File: config.mk
export PLATFORM = asap7
export DESIGN_NAME = video_frame_capture
export DESIGN_NICKNAME = d
export VERILOG_FILES = /design/src/rtl/video_pkg.sv /design/src/rtl/video_pixel_packer.sv /design/src/rtl/video_frame_capture.sv
export SDC_FILE = /design/constraint.sdc
export NUM_CORES = 1
export LEC_CHECK = 0
export BUFFER_PORTS_ARGS = -buffer_cell BUFx4_ASAP7_75t_R
export CORE_ASPECT_RATIO = 1.75
export CORE_MARGIN = 1
export CORE_UTILIZATION = 53
export CORNER = BC
export CTS_BUF_LIST = BUFx8_ASAP7_75t_R
export DETAILED_ROUTE_END_ITERATION = 10
export GPL_ROUTABILITY_DRIVEN = 0
export MAX_ROUTING_LAYER = M5
export PLACE_DENSITY = 0.86
export RECOVER_POWER = 100
export SLEW_MARGIN = 25
export SYNTH_ARGS = -nofsm -noshare
export SYNTH_HDL_FRONTEND = slang
export SYNTH_SLANG_ARGS = --single-unit
File: constraint.sdc
# times in ps, capacitances in fF
create_clock -name video_clk -period 210 [get_ports video_clk]
set_input_delay 10.5 -clock video_clk [delete_from_list [all_inputs] [get_ports video_clk]]
set_output_delay 10.5 -clock video_clk [all_outputs]
set_load 2 [all_outputs]
File: src/rtl/video_pkg.sv
// Shared definitions for the video frame capture block: FSM states, default
// geometry and the saturating counter helper.
package video_pkg;

    localparam int unsigned DefImgWidth  = 1280;
    localparam int unsigned DefImgHeight = 720;
    localparam int unsigned CntWidth     = 12;

    typedef enum logic [1:0] {
        StSync,
        StIdle,
        StCapture
    } state_e;

    function automatic logic [CntWidth-1:0] sat_inc(input logic [CntWidth-1:0] v);
        return (&v) ? v : v + CntWidth'(1);
    endfunction

endpackage

File: src/rtl/video_pixel_packer.sv
// Collects PACK pixels into one output word, first pixel in the LSB lane.
// A flush emits a partial word with the unused upper lanes zeroed.
module video_pixel_packer #(
    parameter int unsigned DATA_WIDTH = 8,
    parameter int unsigned PACK       = 4
) (
    input  logic                       video_clk,
    input  logic                       rst_n,
    input  logic                       clear,
    input  logic                       push,
    input  logic [DATA_WIDTH-1:0]      pix,
    input  logic                       flush,
    output logic                       word_valid,
    output logic [PACK*DATA_WIDTH-1:0] word_data
);

    localparam int unsigned CntW = (PACK > 1) ? $clog2(PACK) : 1;
    localparam logic [CntW-1:0] LastLane = CntW'(PACK - 1);

    logic [PACK-1:0][DATA_WIDTH-1:0] lanes_q, lanes_d;
    logic [CntW-1:0]                 cnt_q, cnt_d;
    logic                            valid_q, valid_d;
    logic [PACK*DATA_WIDTH-1:0]      word_q, word_d;

    // Lanes are zeroed whenever a word leaves, so a flushed word is already padded.
    always_comb begin
        lanes_d = lanes_q;
        cnt_d   = cnt_q;
        valid_d = 1'b0;
        word_d  = word_q;
        if (clear) begin
            lanes_d = '0;
            cnt_d   = '0;
        end else if (push) begin
            lanes_d[cnt_q] = pix;
            if (cnt_q == LastLane) begin
                valid_d = 1'b1;
                word_d  = lanes_d;
                lanes_d = '0;
                cnt_d   = '0;
            end else begin
                cnt_d = cnt_q + CntW'(1);
            end
        end else if (flush && cnt_q != '0) begin
            valid_d = 1'b1;
            word_d  = lanes_q;
            lanes_d = '0;
            cnt_d   = '0;
        end
    end

    always_ff @(posedge video_clk or negedge rst_n) begin
        if (!rst_n) begin
            lanes_q <= '0;
            cnt_q   <= '0;
            valid_q <= 1'b0;
            word_q  <= '0;
        end else begin
            lanes_q <= lanes_d;
            cnt_q   <= cnt_d;
            valid_q <= valid_d;
            word_q  <= word_d;
        end
    end

    assign word_valid = valid_q;
    assign word_data  = word_q;

endmodule

File: src/rtl/video_frame_capture.sv
// Captures one video frame into packed memory words and measures its geometry.
// A frame is the video_vs high window; lines are video_de high bursts.
module video_frame_capture
    import video_pkg::*;
#(
    parameter int unsigned DATA_WIDTH = 8,
    parameter int unsigned IMG_WIDTH  = DefImgWidth,
    parameter int unsigned IMG_HEIGHT = DefImgHeight,
    parameter int unsigned PACK       = 4,
    parameter int unsigned ADDR_WIDTH = 20
) (
    input  logic                       video_clk,
    input  logic                       rst_n,
    input  logic                       video_vs,
    input  logic                       video_de,
    input  logic [DATA_WIDTH-1:0]      video_data,
    output logic                       wr_en,
    output logic [ADDR_WIDTH-1:0]      wr_addr,
    output logic [PACK*DATA_WIDTH-1:0] wr_data,
    output logic                       frame_start,
    output logic                       frame_done,
    output logic                       frame_ok,
    output logic [CntWidth-1:0]        meas_width,
    output logic [CntWidth-1:0]        meas_height,
    output logic                       busy
);

    localparam logic [CntWidth-1:0] ExpWidth  = CntWidth'(IMG_WIDTH);
    localparam logic [CntWidth-1:0] ExpHeight = CntWidth'(IMG_HEIGHT);

    state_e                state_q, state_d;
    logic                  vs_d, de_d;
    logic [CntWidth-1:0]   x_q, x_d, y_q, y_d, last_w_q, last_w_d;
    logic                  err_q, err_d;
    logic [ADDR_WIDTH-1:0] addr_q, addr_d;
    logic                  start_q, start_d, done_q, done_d, ok_q, ok_d, busy_q, busy_d;
    logic [CntWidth-1:0]   mw_q, mw_d, mh_q, mh_d;
    logic                  frame_clear;

    logic in_cap, vs_rise, vs_fall, pix_accept, pix_drop, line_close;

    assign in_cap     = (state_q == StCapture);
    assign vs_rise    = video_vs & ~vs_d;
    assign vs_fall    = ~video_vs & vs_d;
    assign pix_accept = in_cap & video_de & ~vs_fall;
    assign pix_drop   = in_cap & video_de & vs_fall;
    // de_d only tracks accepted pixels, so an open line exists only inside a frame.
    assign line_close = in_cap & de_d & (~video_de | vs_fall);

    always_comb begin
        state_d     = state_q;
        x_d         = x_q;
        y_d         = y_q;
        err_d       = err_q;
        last_w_d    = last_w_q;
        addr_d      = wr_en ? addr_q + ADDR_WIDTH'(1) : addr_q;
        start_d     = 1'b0;
        done_d      = 1'b0;
        ok_d        = ok_q;
        mw_d        = mw_q;
        mh_d        = mh_q;
        frame_clear = 1'b0;
        unique case (state_q)
            StSync: begin
                if (!video_vs) state_d = StIdle;
            end
            StIdle: begin
                if (vs_rise) begin
                    state_d     = StCapture;
                    start_d     = 1'b1;
                    frame_clear = 1'b1;
                    x_d         = '0;
                    y_d         = '0;
                    err_d       = 1'b0;
                    last_w_d    = '0;
                    addr_d      = '0;
                end
            end
            StCapture: begin
                if (pix_accept) x_d = sat_inc(x_q);
                if (line_close) begin
                    x_d      = '0;
                    y_d      = sat_inc(y_q);
                    last_w_d = x_q;
                    if (x_q != ExpWidth) err_d = 1'b1;
                end
                if (pix_drop) err_d = 1'b1;
                // Results include the line closed on this same cycle.
                if (vs_fall) begin
                    state_d = StIdle;
                    done_d  = 1'b1;
                    mw_d    = last_w_d;
                    mh_d    = y_d;
                    ok_d    = !err_d && (y_d == ExpHeight);
                end
            end
            default: state_d = StSync;
        endcase
        busy_d = (state_d == StCapture);
    end

    always_ff @(posedge video_clk or negedge rst_n) begin
        if (!rst_n) begin
            state_q  <= StSync;
            vs_d     <= 1'b0;
            de_d     <= 1'b0;
            x_q      <= '0;
            y_q      <= '0;
            err_q    <= 1'b0;
            last_w_q <= '0;
            addr_q   <= '0;
            start_q  <= 1'b0;
            done_q   <= 1'b0;
            ok_q     <= 1'b0;
            mw_q     <= '0;
            mh_q     <= '0;
            busy_q   <= 1'b0;
        end else begin
            state_q  <= state_d;
            vs_d     <= video_vs;
            de_d     <= pix_accept;
            x_q      <= x_d;
            y_q      <= y_d;
            err_q    <= err_d;
            last_w_q <= last_w_d;
            addr_q   <= addr_d;
            start_q  <= start_d;
            done_q   <= done_d;
            ok_q     <= ok_d;
            mw_q     <= mw_d;
            mh_q     <= mh_d;
            busy_q   <= busy_d;
        end
    end

    video_pixel_packer #(
        .DATA_WIDTH(DATA_WIDTH),
        .PACK      (PACK)
    ) u_packer (
        .video_clk (video_clk),
        .rst_n     (rst_n),
        .clear     (frame_clear),
        .push      (pix_accept),
        .pix       (video_data),
        .flush     (line_close),
        .word_valid(wr_en),
        .word_data (wr_data)
    );

    assign wr_addr     = addr_q;
    assign frame_start = start_q;
    assign frame_done  = done_q;
    assign frame_ok    = ok_q;
    assign meas_width  = mw_q;
    assign meas_height = mh_q;
    assign busy        = busy_q;

endmodule

### After elaboration in Yosys (flattened, before gate mapping)

Index checks and enable logic that the tools add are counted.

| word-level totals | value |
|---|---|
| bits in registers | 156 |
| word-level logic and storage cells | 111 |
| latch bits | 0 |
| memory bits (read-only) | 0 |
| input bits | 12 |
| memories kept | 0 |
| memory bits (writable) | 0 |

| operators by class | value |
|---|---|
| magnitude comparators | 2 |
| shift operators | 0 |
| $add $sub $neg | 4 |
| reduce and logical (&&, ||, !) cells | 15 |
| eq/ne operators | 10 |
| multipliers | 0 |
| mux-type cells | 46 |
| bitwise gates (word level) | 13 |
| div/mod/pow operators | 0 |

Operator list:

| operator | number |
|---|---|
| $mux 32 | 7 |
| $mux 12 | 8 |
| $pmux 12 s2 | 3 |
| $mux 20 | 3 |
| $bwmux 32 | 1 |
| $add 12x1->12 const B | 2 |
| $reduce_and 12->1 | 2 |
| $add 20x1->20 const B | 1 |
| $demux 8 s2 | 1 |
| $mux 2 | 7 |
| $mux 1 | 13 |
| $eq 12x10->1 const B | 1 |
| $ne 12x11->1 const B | 1 |
| $mux 8 | 1 |
| $and 1x1->1 | 7 |
| $eq 2x2->1 const B | 3 |
| $pmux 2 s3 | 1 |
| $reduce_bool 2->1 | 3 |
| $not 1->1 | 5 |
| $reduce_and 2->1 | 2 |
| $reduce_and 4->1 | 1 |
| $logic_and 1x1->1 | 3 |
| $lt 2x3->1 const B | 1 |
| $ne 3x1->1 const B | 1 |
| other kinds (12) | 12 |

### Logic depth before layout (Yosys ltp)

Gate-level depths: netlist of run 1.

| logic depth | value |
|---|---|
| word-level depth | 9 |
| mapped depth | 12 |
| depth with buffers taken out | 8 |

### Modules after synthesis

A second synthesis of run 1 with hierarchy kept.

| second synthesis, totals | value |
|---|---|
| cells, all modules | 801 |
| area total of the unflattened synthesis | 116.494 um^2 |

By module, submodules not included:

| module | instances | cells an instance | sequential area each (um^2) | area each (um^2) |
|---|---|---|---|---|
| video_frame_capture | 1 | 454 | 33.359 | 66.499 |
| video_pixel_packer | 1 | 347 | 25.398 | 49.995 |

### Worst setup path before layout of run 1

Ideal clock, no wire load.

| timing path | value |
|---|---|
| kind | reg2reg |
| start | register vs_d |
| end | register u_packer.word_q[10] (netlist: u_packer.word_data[10]) |
| path slack | -27.4 ps |
| cell stages (with the launch flop) | 12 |
| setup time | 15.2 ps |
| arrival | 222.2 ps |
| data required time | 194.8 ps |
| cells stage by stage | DFFASRHQNx1 > OAI21x1 > OR3x1 > BUFx6f > INVx6 > AND3x2 > BUFx6f > AOI21x1 > INVx3 > BUFx4f > OA211x2 > AOI21x1 |

| between the ends | value |
|---|---|
| elaborated cells between the ends (all ways) | 15 |
| classes of those cells | eq/ne: 1; mux: 3; bitwise: 8; reduce/logical: 3 |

RTL lines:

| item | line | RTL |
|---|---|---|
| start: declaration | video_frame_capture.sv:32 | `logic vs_d, de_d;` |
| start signal: assignment | video_frame_capture.sv:120 | `vs_d <= video_vs;` |
| $and 1x1->1 (*) | video_frame_capture.sv:44 | `assign vs_fall = ~video_vs & vs_d;` |
| $not 1->1 (*) | video_frame_capture.sv:45 | `assign pix_accept = in_cap & video_de & ~vs_fall;` |
| $and 1x1->1 (*) | video_frame_capture.sv:45 |  |
| named net pix_accept | video_frame_capture.sv:40 | `logic in_cap, vs_rise, vs_fall, pix_accept, pix_drop, line_close;` |
| $ne 2x1->1 (no source line) / $reduce_bool 2->1 (equally long branches) | -- |  |
| $reduce_and 3->1 (no source line) | -- |  |
| end signal: assignment | video_pixel_packer.sv:62 | `word_q <= word_d;` |
| end: declaration | video_pixel_packer.sv:23 | `logic [PACK*DATA_WIDTH-1:0] word_q, word_d;` |

The timed path passes the listed nets; every way through them passes the cells marked *.
A chain may end at the register's enable or synchronous reset.

### Final worst setup path of run 1

| timing path | value |
|---|---|
| start | register vs_d |
| end | register ok_q (netlist: frame_ok) |

| between the ends | value |
|---|---|
| cells in the longest elaborated chain, start to end | 8 |
| elaborated cells between the ends (all ways) | 13 |
| classes of those cells | eq/ne: 1; mux: 5; bitwise: 4; reduce/logical: 3 |

Ends and longest elaborated chain:

| item | line | RTL |
|---|---|---|
| $and 1x1->1 (*) | video_frame_capture.sv:44 |  |
| parallel branches: the longest is 7 deep, another holds $mux 12 | -- |  |
| end signal: assignment | video_frame_capture.sv:129 | `ok_q <= ok_d;` |
| end: declaration | video_frame_capture.sv:36 | `logic start_q, start_d, done_q, done_d, ok_q, ok_d, busy_q, busy_d;` |

Mark *: on every way between the ends. The select of a mux whose other input is x is not followed.

==> run_summary.xml, run 1 <==
<?xml version="1.0" encoding="UTF-8"?>
<metrics>
  <group name="synth">
    <metric name="synth.avg_cell_area" unit="um^2">0.149</metric>
    <metric name="yosysUniqueCellTypes" unit="">34</metric>
    <metric name="postSynthRegisterBits" unit="">155</metric>
    <metric name="postSynth.topFlopCell" unit="">DFFASRHQNx1_ASAP7_75t_R</metric>
    <metric name="ys_warn_count" unit="">1</metric>
    <metric name="seq_area_frac_synth" unit="">0.513</metric>
    <metric name="synthArstFlopShare" unit="">1.00</metric>
    <metric name="mapped_area" unit="um^2">115</metric>
    <metric name="synthesis.instances" unit="">767</metric>
  </group>
  <group name="clocking">
    <metric name="numCtsBuffers" unit="">17</metric>
    <metric name="cts_tree" unit="">built</metric>
    <metric name="clock-root-buffer" unit="">BUFx8_ASAP7_75t_R</metric>
    <metric name="clock_sinks" unit="">155</metric>
    <metric name="worst_setup_hold_path_clk_slew" unit="ps">13</metric>
    <metric name="ctsHtreeMaxLevel" unit="">4</metric>
    <metric name="clk-insertion-delay-late" unit="ps">51</metric>
    <metric name="max-clock-path-buffers" unit="">2</metric>
  </group>
  <group name="setup_path">
    <metric name="cp-start-kind" unit="">flip-flop</metric>
    <metric name="worst-endpoint-arrival" unit="ps">258</metric>
    <metric name="worstSetupPathType" unit="">flip-flop to flip-flop</metric>
    <metric name="critPathBufInv" unit="">3</metric>
    <metric name="worstPathMaxFanout" unit="">6</metric>
    <metric name="slowest_cell_on_the_critical_path" unit="">DFFASRHQNx1_ASAP7_75t_R</metric>
    <metric name="critical-path-max-stage-delay" unit="ps">48</metric>
    <metric name="worst_path_dominant_cell_family" unit="">compound AO/OA/AOI/OAI gates</metric>
    <metric name="critical_path.cell_chain" unit="">OA21x2 &gt; OR4x1 &gt; BUFx6f &gt; BUFx6f &gt; BUFx3 &gt; OAI21x1 &gt; AO21x1 &gt; AND4x1 &gt; AO32x1</metric>
    <metric name="worst-endpoint-required" unit="ps">244</metric>
    <metric name="crit_path_end_kind" unit="">flip-flop</metric>
    <metric name="critical-path-top-cell-by-count" unit="">BUFx6f_ASAP7_75t_R</metric>
    <metric name="setup.reg_to_reg.worst_slack" unit="ps">-14</metric>
  </group>
  <group name="route">
    <metric name="route.final.wire_length" unit="um">2470</metric>
    <metric name="m2Wirelength" unit="um">746</metric>
    <metric name="firstDrtPassIters" unit="">4</metric>
    <metric name="m3_length" unit="um">1460</metric>
    <metric name="vias_per_cell" unit="">6.68</metric>
    <metric name="routedWlPerCell" unit="um">1.94</metric>
    <metric name="detailroute.wirelength.m4" unit="um">201</metric>
    <metric name="vias" unit="">8515</metric>
    <metric name="routed_antenna_nets" unit="">0</metric>
    <metric name="drt_first_iter_violations" unit="">223</metric>
    <metric name="drt_drc_violations_left" unit="">0</metric>
  </group>
  <group name="floorplan">
    <metric name="design.core.area" unit="um^2">212</metric>
    <metric name="core_rows" unit="">71</metric>
    <metric name="initial_core_util" unit="">0.540</metric>
    <metric name="ios" unit="">93</metric>
    <metric name="die_area" unit="um^2">281</metric>
    <metric name="die_x" unit="um">13.1</metric>
    <metric name="die_boundary_height" unit="um">21.4</metric>
  </group>
  <group name="timing">
    <metric name="clock.fmax" unit="MHz">4470</metric>
    <metric name="timing.final.hold_violations" unit="">0</metric>
    <metric name="clock-skew-final" unit="ps">6.07</metric>
    <metric name="maxSlewHeadroom" unit="">0.451</metric>
    <metric name="rsz0062_at_grt" unit="">yes</metric>
    <metric name="period_needed" unit="ps">224</metric>
    <metric name="slew_violations" unit="">0</metric>
    <metric name="report.final.setup_viol" unit="">59</metric>
    <metric name="timing.final.ws_setup" unit="ps">-13.8</metric>
    <metric name="worstMarginPinSlew" unit="ps">176</metric>
    <metric name="hold-worst-slack" unit="ps">6.11</metric>
    <metric name="final.period_utilization" unit="">1.07</metric>
  </group>
  <group name="grt">
    <metric name="global_route.usage.total" unit="">0.141</metric>
    <metric name="grt_pass1_wl" unit="um">3960</metric>
    <metric name="grt_start_max_net_pins" unit="">45</metric>
    <metric name="grt.overflow.total" unit="">0</metric>
    <metric name="grt_pass1_vias" unit="">8048</metric>
  </group>
  <group name="place">
    <metric name="portBuffers" unit="">92</metric>
    <metric name="detailed_place_hpwl" unit="um">1770</metric>
  </group>
  <group name="cells_and_area">
    <metric name="seqCellArea" unit="um^2">58.8</metric>
    <metric name="fraction_of_layout_instances_using_a_drive_strength_above_1" unit="">0.357</metric>
    <metric name="nNetsFinal" unit="">1133</metric>
    <metric name="num-fill-cells" unit="">1033</metric>
    <metric name="insertedDiodeCount" unit="">0</metric>
    <metric name="final_core_utilization" unit="">0.706</metric>
    <metric name="multi_input_area" unit="um^2">47.0</metric>
    <metric name="area.growth.synth_to_final" unit="%">30.9</metric>
  </group>
  <group name="power">
    <metric name="power.density" unit="nW/um^2">16200</metric>
    <metric name="irDropWorstVdd" unit="mV">11.1</metric>
    <metric name="power_leakage" unit="nW">91.1</metric>
  </group>
  <group name="status">
    <metric name="failed_checks" unit="">negative setup slack</metric>
    <metric name="run_status" unit="">complete, but fails checks</metric>
  </group>
  <group name="hold_path">
    <metric name="hp-class" unit="">input port to flip-flop</metric>
  </group>
  <group name="run">
    <metric name="timing.max_cap.violations" unit="">0</metric>
  </group>
</metrics>
-- routing by layer --
layer | vias up | part of all wire | GRT usage
M1 | 3125 | - | -
M2 | 4785 | 0.30 | 0.208
M3 | 529 | 0.59 | 0.262
M4 | 76 | 0.081 | 0.0242
M5 | 0 | 0.025 | 0.0273
M6 | 0 | 0 | -
M7 | - | 0 | -
-- layout make-up --
| class | instances | share of cell area |
|---|---|---|
| sequential | 155 | 0.392 |
| multi-input combinational | 444 | 0.314 |
| timing repair buffer | 234 | 0.154 |
| tie | 155 | 0.0452 |
| inverter | 111 | 0.0336 |
| tap | 142 | 0.0276 |
| clock buffer | 21 | 0.0245 |
| clock inverter | 10 | 0.00798 |
| timing repair inverter | 3 | 0.00136 |
-- path summary, 6_finish.rpt --
check | from | endpoint | cells past startpoint
setup / recovery | vs_d | frame_ok | 9
hold reg to reg | u_packer.lanes_q[10] | u_packer.lanes_q[10] | 1
hold / removal | video_vs | vs_d | 4
max in group asynchronous | rst_n | u_packer.lanes_q[23] | 4
setup reg to reg | vs_d | frame_ok | 9
min in group asynchronous | rst_n | u_packer.lanes_q[11] | 4
-- through the flow --
stage / cells / worst slack, ps / instance area [um^2] / power [W] / TNS [ps]
floorplan: 921 / -20.9 / 122 / 0.00131 / -728
global placement: 1204 / -10.4 / 140 / 0.00152 / -49.8
detailed placement: 1204 / -14.4 / 140 / 0.00153 / -122
CTS: 1266 / -9.55 / 149 / 0.00243 / -65.6
global route: 1275 / -18.0 / 150 / 0.00249 / -697
finish: 1275 / -13.8 / 150 / 0.00242 / -369
-- state kept, by name, summed over array words and instances, names as in the netlist, 2 cells and up --
signal and flops:
last_w_q 12, meas_height 12, meas_width 12, u_packer.cnt_q 2, u_packer.lanes_q 32, u_packer.word_data 32, wr_addr 20, x_q 12
y_q 12
-- synthesized netlist by cell type (4+ instances only) --
library cell	number	area, um^2
OAI21x1_ASAP7_75t_R	39	4.55
OA21x2_ASAP7_75t_R	27	2.76
BUFx3_ASAP7_75t_R	9	0.787
OA211x2_ASAP7_75t_R	48	5.60
AO32x1_ASAP7_75t_R	5	0.583
BUFx6f_ASAP7_75t_R	4	0.583
NOR3x1_ASAP7_75t_R	4	0.642
DFFASRHQNx1_ASAP7_75t_R	155	58.8
AND4x1_ASAP7_75t_R	9	0.919
OR3x1_ASAP7_75t_R	34	2.97
BUFx2_ASAP7_75t_R	41	2.99
AND3x1_ASAP7_75t_R	22	1.92
NOR2x1_ASAP7_75t_R	28	2.45
AND2x2_ASAP7_75t_R	22	1.92
AOI21x1_ASAP7_75t_R	37	4.32
NAND2x1_ASAP7_75t_R	67	5.86
AO21x1_ASAP7_75t_R	36	3.15
OR4x1_ASAP7_75t_R	12	1.22
XNOR2x2_ASAP7_75t_R	5	0.802
OR5x1_ASAP7_75t_R	5	0.583
OAI22x1_ASAP7_75t_R	21	3.06
OR2x2_ASAP7_75t_R	9	0.787
INVx1_ASAP7_75t_R	106	4.64
XOR2x2_ASAP7_75t_R	5	0.802
-- tightest hold or removal path, cell delays in order --
cell and delay [ps]:
BUFx2_ASAP7_75t_R 11, BUFx2_ASAP7_75t_R 13, BUFx4_ASAP7_75t_R 19, BUFx2_ASAP7_75t_R 15
-- timing repair --
action / 4_1_cts / 5_1_grt
pin swaps: 21 / 11
hold endpoints to repair: 71 / 0
hold buffers: 16 / 0
cloned: 3 / 3
endpoints found under the setup margin: 70 / 91
resized for setup: 24 / 32
setup buffers: 12 / 6
-- where the power goes --
part / internal [W] / total [W] / switching, W
registers: 0.000887 / 0.000950 / 0.0000630
logic: 0.000281 / 0.000575 / 0.000293
clock network: 0.000475 / 0.000897 / 0.000422
total: 0.00164 / 0.00242 / 0.000778
-- layout by cell type, fill, tap and decap left out, drive strengths merged, types with 23 or more instances in the layout --
| master | instances |
|---|---|
| BUF | 255 |
| DFFASRHQN | 155 |
| TIEHI | 155 |
| INV | 122 |
| NAND2 | 67 |
| OA211 | 48 |
| OAI21 | 39 |
| AOI21 | 37 |
| AO21 | 36 |
| OR3 | 34 |
| NOR2 | 28 |
| OA21 | 27 |
| AND3 | 23 |
-- kinds of logic (layout without fill, tap and decap cells) --
logic type / after synthesis / count (layout) / synth area share
AO/OA/AOI/OAI: 220 / 220 / 0.218
XOR/XNOR: 10 / 10 / 0.0140
buffers and inverters: 167 / 379 / 0.0839
flip-flops: 155 / 155 / 0.513
other: 1 / 155 / 0.000382
AND/OR/NAND/NOR: 214 / 214 / 0.170
Note: power is estimated with default switching activity, not from simulation.
==> inputs of run 2 (changes only) <==
--- a/config.mk
+++ b/config.mk
@@ -8,13 +8,13 @@
 export BUFFER_PORTS_ARGS = -buffer_cell BUFx4_ASAP7_75t_R
 export CORE_ASPECT_RATIO = 1.75
 export CORE_MARGIN = 1
-export CORE_UTILIZATION = 53
+export CORE_UTILIZATION = 40
 export CORNER = BC
 export CTS_BUF_LIST = BUFx8_ASAP7_75t_R
 export DETAILED_ROUTE_END_ITERATION = 10
 export GPL_ROUTABILITY_DRIVEN = 0
 export MAX_ROUTING_LAYER = M5
-export PLACE_DENSITY = 0.86
+export PLACE_DENSITY = 0.71
 export RECOVER_POWER = 100
 export SLEW_MARGIN = 25
 export SYNTH_ARGS = -nofsm -noshare
==> run_summary.xml, run 2 (synthesis gave the netlist of run 1 again) <==
<?xml version="1.0" encoding="UTF-8"?>
<metrics>
  <group name="timing">
    <metric name="clock-skew-final" unit="ps">3.50</metric>
    <metric name="timing.final.hold_violations" unit="">0</metric>
    <metric name="final.period_utilization" unit="">1.04</metric>
    <metric name="timing.final.ws_setup" unit="ps">-7.66</metric>
    <metric name="period_needed" unit="ps">218</metric>
    <metric name="report.final.setup_viol" unit="">61</metric>
    <metric name="rsz0062_at_grt" unit="">yes</metric>
    <metric name="maxSlewHeadroom" unit="">0.475</metric>
    <metric name="clock.fmax" unit="MHz">4590</metric>
    <metric name="slew_violations" unit="">0</metric>
    <metric name="worstMarginPinSlew" unit="ps">168</metric>
  </group>
  <group name="route">
    <metric name="firstDrtPassIters" unit="">3</metric>
    <metric name="drt_first_iter_violations" unit="">206</metric>
    <metric name="vias" unit="">8279</metric>
    <metric name="routedWlPerCell" unit="um">1.89</metric>
    <metric name="drt_drc_violations_left" unit="">0</metric>
    <metric name="vias_per_cell" unit="">6.38</metric>
    <metric name="route.final.wire_length" unit="um">2460</metric>
    <metric name="routed_antenna_nets" unit="">0</metric>
  </group>
  <group name="setup_path">
    <metric name="worstPathMaxFanout" unit="">7</metric>
    <metric name="cp-start-kind" unit="">flip-flop</metric>
    <metric name="worst-endpoint-arrival" unit="ps">261</metric>
    <metric name="worst-endpoint-required" unit="ps">253</metric>
    <metric name="worstSetupPathType" unit="">flip-flop to flip-flop</metric>
    <metric name="crit_path_end_kind" unit="">flip-flop</metric>
    <metric name="ff2ff_path_depth" unit="">7</metric>
  </group>
  <group name="floorplan">
    <metric name="die_boundary_height" unit="um">24.4</metric>
    <metric name="initial_core_util" unit="">0.406</metric>
    <metric name="die_x" unit="um">14.8</metric>
    <metric name="design.core.area" unit="um^2">282</metric>
    <metric name="die_area" unit="um^2">361</metric>
    <metric name="ios" unit="">93</metric>
    <metric name="core_rows" unit="">82</metric>
  </group>
  <group name="power">
    <metric name="power.density" unit="nW/um^2">15900</metric>
    <metric name="power_leakage" unit="nW">89.0</metric>
    <metric name="power.total" unit="W">0.00237</metric>
    <metric name="irDropWorstVdd" unit="mV">6.02</metric>
  </group>
  <group name="clocking">
    <metric name="clk-insertion-delay-late" unit="ps">49</metric>
    <metric name="clock-root-buffer" unit="">BUFx8_ASAP7_75t_R</metric>
    <metric name="clock_sinks" unit="">155</metric>
    <metric name="numCtsBuffers" unit="">17</metric>
    <metric name="worst_setup_hold_path_clk_slew" unit="ps">13</metric>
    <metric name="max-clock-path-buffers" unit="">2</metric>
    <metric name="cts_tree" unit="">built</metric>
    <metric name="ctsHtreeMaxLevel" unit="">4</metric>
  </group>
  <group name="grt">
    <metric name="grt_start_max_net_pins" unit="">48</metric>
    <metric name="global_route.usage.total" unit="">0.111</metric>
    <metric name="grt_pass1_vias" unit="">7781</metric>
    <metric name="grt.overflow.total" unit="">0</metric>
    <metric name="grt_pass1_wl" unit="um">3890</metric>
  </group>
  <group name="cells_and_area">
    <metric name="fraction_of_layout_instances_using_a_drive_strength_above_1" unit="">0.353</metric>
    <metric name="final-instance-count-excl-fill" unit="">1297</metric>
    <metric name="area.growth.synth_to_final" unit="%">30.2</metric>
    <metric name="nNetsFinal" unit="">1133</metric>
    <metric name="insertedDiodeCount" unit="">0</metric>
    <metric name="mostFrequentLayoutCells" unit="">DFFASRHQNx1_ASAP7_75t_R (155), TIEHIx1_ASAP7_75t_R (155), INVx1_ASAP7_75t_R (106)</metric>
  </group>
  <group name="place">
    <metric name="detailed_place_hpwl" unit="um">1800</metric>
    <metric name="place.detailed.instances" unit="">1232</metric>
    <metric name="portBuffers" unit="">92</metric>
  </group>
  <group name="hold_path">
    <metric name="hp-class" unit="">input port to flip-flop</metric>
    <metric name="whs_path_depth" unit="">4</metric>
  </group>
  <group name="run">
    <metric name="timing.max_cap.violations" unit="">0</metric>
  </group>
  <group name="status">
    <metric name="run_status" unit="">complete, but fails checks</metric>
    <metric name="failed_checks" unit="">negative setup slack</metric>
  </group>
</metrics>
[run 2: cell types whose count changed in the layout (fill, tap and decap cells not counted), sizes merged]
cell     delta
BUF         -1
CKINVDC     -2
INV         +3
[run 2: area by class of cell]
type / instances / area (um^2)
flip-flops and latches: 155 / 58.8
repair inverters: 1 / 0.0729
clock inverters: 13 / 0.948
multi-input cells: 444 / 46.7
clock buffers: 18 / 3.15
well taps: 164 / 4.78
inverters: 111 / 5.07
tie cells: 155 / 6.78
repair buffers: 236 / 22.8
fillers: 1451 / 133
[run 2: final timing paths]
path                                        end                 start  slack (ps)
setup / recovery                         y_q[9]                  vs_d          -8
hold / removal                             vs_d              video_vs           8
setup reg to reg                         y_q[9]                  vs_d          -8
hold reg to reg            u_packer.lanes_q[17]  u_packer.lanes_q[17]          37
max in group asynchronous  u_packer.lanes_q[25]                 rst_n         137
min in group asynchronous        meas_height[2]                 rst_n          11
[run 2: layer usage]
layer | global-route usage | vias up | wire length [um]
M4 | 0.0202 | 70 | 155
M1 | - | 3124 | -
M7 | - | - | 0
M2 | 0.171 | 4709 | 825
M5 | 0.0318 | 0 | 92
M3 | 0.191 | 376 | 1380
M6 | - | 0 | 0
[run 2: stage by stage]
step | area (um^2) | hold slack, ps | TNS (ps) | setup slack (ps) | util
after floorplan | 122 | -6.40 | -728 | -20.9 | -
after global placement | 141 | 20.3 | -136 | -12.9 | 0.501
after detailed placement | 141 | 20.4 | -186 | -15.3 | 0.501
after CTS | 148 | 4.32 | -71.9 | -5.47 | 0.526
after global routing | 149 | 4.05 | -510 | -12.1 | 0.528
final | 149 | 7.74 | -156 | -7.66 | 0.528
[run 2: critical path: stages (launching register included)]
cell and delay [ps]:
DFFASRHQNx1_ASAP7_75t_R 48, OA21x2_ASAP7_75t_R 24, OR4x1_ASAP7_75t_R 29, BUFx6f_ASAP7_75t_R 17
OR3x1_ASAP7_75t_R 29, OR4x1_ASAP7_75t_R 26, AND2x2_ASAP7_75t_R 17, AO32x1_ASAP7_75t_R 20
[run 2: where the power goes]
| part | internal [W] | switching (W) | leakage, nW |
|---|---|---|---|
| registers | 0.000888 | 0.0000620 | 16.7 |
| logic | 0.000285 | 0.000291 | 68.8 |
| clock network | 0.000415 | 0.000426 | 3.38 |
[run 2: repair_timing]
item / 4_1_cts / 5_1_grt
pin swaps: 14 / 7
setup buffers: 9 / 4
hold buffers: 17 / 0
endpoints found under the setup margin: 89 / 94
gates cloned: 3 / 2
resized for setup: 23 / 14
endpoints found under the hold margin: 72 / 0
==> inputs of run 3 (changes only) <==
--- a/config.mk
+++ b/config.mk
@@ -8,13 +8,13 @@
 export BUFFER_PORTS_ARGS = -buffer_cell BUFx4_ASAP7_75t_R
 export CORE_ASPECT_RATIO = 1.75
 export CORE_MARGIN = 1
-export CORE_UTILIZATION = 40
+export CORE_UTILIZATION = 50
 export CORNER = BC
 export CTS_BUF_LIST = BUFx8_ASAP7_75t_R
 export DETAILED_ROUTE_END_ITERATION = 10
 export GPL_ROUTABILITY_DRIVEN = 0
 export MAX_ROUTING_LAYER = M5
-export PLACE_DENSITY = 0.71
+export PLACE_DENSITY = 0.8
 export RECOVER_POWER = 100
 export SLEW_MARGIN = 25
 export SYNTH_ARGS = -nofsm -noshare
==> constraint.sdc (replaced) <==
# times in ps, capacitances in fF
create_clock -name video_clk -period 260 [get_ports video_clk]
set_input_delay 13 -clock video_clk [delete_from_list [all_inputs] [get_ports video_clk]]
set_output_delay 13 -clock video_clk [all_outputs]
set_load 2 [all_outputs]
==> run_summary.xml, run 3 (synthesis gave the netlist of run 1 again) <==
<?xml version="1.0" encoding="UTF-8"?>
<metrics>
  <group name="setup_path">
    <metric name="crit_path_end_kind" unit="">flip-flop</metric>
    <metric name="worstPathMaxFanout" unit="">28</metric>
    <metric name="cp-start-kind" unit="">flip-flop</metric>
    <metric name="worst-endpoint-required" unit="ps">294</metric>
    <metric name="setup.reg_to_reg.worst_slack" unit="ps">13</metric>
    <metric name="worstSetupPathType" unit="">flip-flop to flip-flop</metric>
    <metric name="worst-endpoint-arrival" unit="ps">281</metric>
  </group>
  <group name="clocking">
    <metric name="cts_tree" unit="">built</metric>
    <metric name="numCtsBuffers" unit="">17</metric>
    <metric name="ctsHtreeMaxLevel" unit="">4</metric>
    <metric name="clock-root-buffer" unit="">BUFx8_ASAP7_75t_R</metric>
    <metric name="worst_setup_hold_path_clk_slew" unit="ps">13</metric>
    <metric name="clock_sinks" unit="">155</metric>
    <metric name="number_of_setup_buffers_added_after_cts" unit="">0</metric>
    <metric name="post_cts_resized" unit="">0</metric>
    <metric name="clk-insertion-delay-late" unit="ps">49</metric>
    <metric name="max-clock-path-buffers" unit="">2</metric>
    <metric name="ctsHoldBuffers" unit="">14</metric>
  </group>
  <group name="hold_path">
    <metric name="hp-class" unit="">input port to flip-flop</metric>
  </group>
  <group name="cells_and_area">
    <metric name="seqCellArea" unit="um^2">58.8</metric>
    <metric name="final-instance-count-excl-fill" unit="">1185</metric>
    <metric name="insertedDiodeCount" unit="">0</metric>
    <metric name="nNetsFinal" unit="">1038</metric>
    <metric name="area.growth.synth_to_final" unit="%">21.0</metric>
    <metric name="final_core_utilization" unit="">0.617</metric>
    <metric name="multi_input_area" unit="um^2">46.1</metric>
    <metric name="num-fill-cells" unit="">1160</metric>
    <metric name="mostFrequentLayoutCells" unit="">DFFASRHQNx1_ASAP7_75t_R (155), TIEHIx1_ASAP7_75t_R (155), INVx1_ASAP7_75t_R (111)</metric>
    <metric name="stdcell_area" unit="um^2">139</metric>
    <metric name="fraction_of_layout_instances_using_a_drive_strength_above_1" unit="">0.280</metric>
  </group>
  <group name="route">
    <metric name="drt_drc_violations_left" unit="">0</metric>
    <metric name="vias_per_cell" unit="">6.66</metric>
    <metric name="firstDrtPassIters" unit="">4</metric>
    <metric name="route.final.wire_length" unit="um">2260</metric>
    <metric name="detailroute.wirelength.m4" unit="um">178</metric>
    <metric name="m3_length" unit="um">1280</metric>
    <metric name="vias" unit="">7897</metric>
    <metric name="routed_antenna_nets" unit="">0</metric>
    <metric name="drt_first_iter_violations" unit="">235</metric>
    <metric name="routedWlPerCell" unit="um">1.91</metric>
    <metric name="m2Wirelength" unit="um">752</metric>
  </group>
  <group name="floorplan">
    <metric name="die_x" unit="um">13.4</metric>
    <metric name="initial_core_util" unit="">0.510</metric>
    <metric name="ios" unit="">93</metric>
    <metric name="design.core.area" unit="um^2">225</metric>
    <metric name="die_area" unit="um^2">296</metric>
    <metric name="core_rows" unit="">73</metric>
    <metric name="die_boundary_height" unit="um">22.0</metric>
  </group>
  <group name="timing">
    <metric name="final.period_utilization" unit="">0.951</metric>
    <metric name="report.final.setup_viol" unit="">0</metric>
    <metric name="clock.fmax" unit="MHz">4040</metric>
    <metric name="rsz0062_at_grt" unit="">no</metric>
    <metric name="worstMarginPinSlew" unit="ps">195</metric>
    <metric name="slew_violations" unit="">0</metric>
    <metric name="fin_tns_setup" unit="ps">0</metric>
    <metric name="maxSlewHeadroom" unit="">0.392</metric>
    <metric name="timing.final.hold_violations" unit="">0</metric>
    <metric name="period_needed" unit="ps">247</metric>
    <metric name="clock-skew-final" unit="ps">4.03</metric>
  </group>
  <group name="grt">
    <metric name="grt_pass1_wl" unit="um">3650</metric>
    <metric name="global_route.usage.total" unit="">0.126</metric>
    <metric name="grt_pass1_vias" unit="">7386</metric>
    <metric name="grt_start_max_net_pins" unit="">57</metric>
    <metric name="grt.overflow.total" unit="">0</metric>
  </group>
  <group name="place">
    <metric name="portBuffers" unit="">92</metric>
    <metric name="placement.cell_area" unit="um^2">134</metric>
    <metric name="place.detailed.instances" unit="">1139</metric>
    <metric name="detailed_place_hpwl" unit="um">1650</metric>
  </group>
  <group name="power">
    <metric name="irDropWorstVdd" unit="mV">5.19</metric>
    <metric name="power.density" unit="nW/um^2">13700</metric>
    <metric name="power_leakage" unit="nW">72.8</metric>
  </group>
  <group name="run">
    <metric name="timing.max_cap.violations" unit="">0</metric>
  </group>
  <group name="status">
    <metric name="run_status" unit="">completed</metric>
  </group>
</metrics>
## run 3: cell count changes in the layout (fill, tap and decap cells not counted), moves of 3 or more
cell / before / now
OR3x1_ASAP7_75t_R: 31 / 34
OR3x2_ASAP7_75t_R: 3 / 0
BUFx3_ASAP7_75t_R: 96 / 18
BUFx12f_ASAP7_75t_R: 3 / 0
BUFx8_ASAP7_75t_R: 18 / 21
INVx3_ASAP7_75t_R: 8 / 4
BUFx6f_ASAP7_75t_R: 12 / 1
INVx1_ASAP7_75t_R: 106 / 111
## run 3: area by class of cell
type	instances	area share
clock inverters	11	0.00463
well taps	146	0.0307
tie cells	155	0.0489
flip-flops and latches	155	0.424
repair buffers	142	0.0963
inverters	111	0.0361
multi-input cells	444	0.333
clock buffers	21	0.0265
## run 3: final timing paths
path	from	endpoint	cells after the start
max	vs_d	meas_width[7]	7
min	video_data[0]	u_packer.lanes_q[16]	4
max reg2reg	vs_d	meas_width[7]	7
min reg2reg	u_packer.lanes_q[14]	u_packer.lanes_q[14]	1
max in group asynchronous	rst_n	x_q[6]	4
min in group asynchronous	rst_n	meas_height[0]	3
## run 3: report_power, final
part,switching [W],total [W],internal (W),leakage [nW]
Sequential,0.0000538,0.000771,0.000717,16.7
Clock,0.000323,0.000699,0.000377,3.56
Combinational,0.000223,0.000428,0.000206,52.5
## run 3: worst max-delay path, cell delays in order, from the launching register on
cell                     delay [ps]
DFFASRHQNx1_ASAP7_75t_R          53
OA21x2_ASAP7_75t_R               25
OR4x1_ASAP7_75t_R                29
BUFx6f_ASAP7_75t_R               23
BUFx3_ASAP7_75t_R                38
NAND2x1_ASAP7_75t_R              16
OA211x2_ASAP7_75t_R              21
AO21x1_ASAP7_75t_R               12
## run 3: per-stage QoR
stage,total power (W),hold WS (ps),worst slack [ps]
floorplan,0.00105,-3.90,22.6
global placement,0.00121,23.0,23.3
detailed placement,0.00121,23.5,21.6
CTS,0.00191,0.639,17.8
global route,0.00196,1.20,7.19
finish,0.00190,3.60,12.7
## run 3: routing by layer
layer | vias up | share of wire | GRT usage
M7 | - | 0 | -
M6 | 0 | 0 | -
M5 | 0 | 0.022 | 0.0272
M4 | 48 | 0.079 | 0.0267
M3 | 404 | 0.57 | 0.222
M2 | 4509 | 0.33 | 0.192
M1 | 2936 | - | -
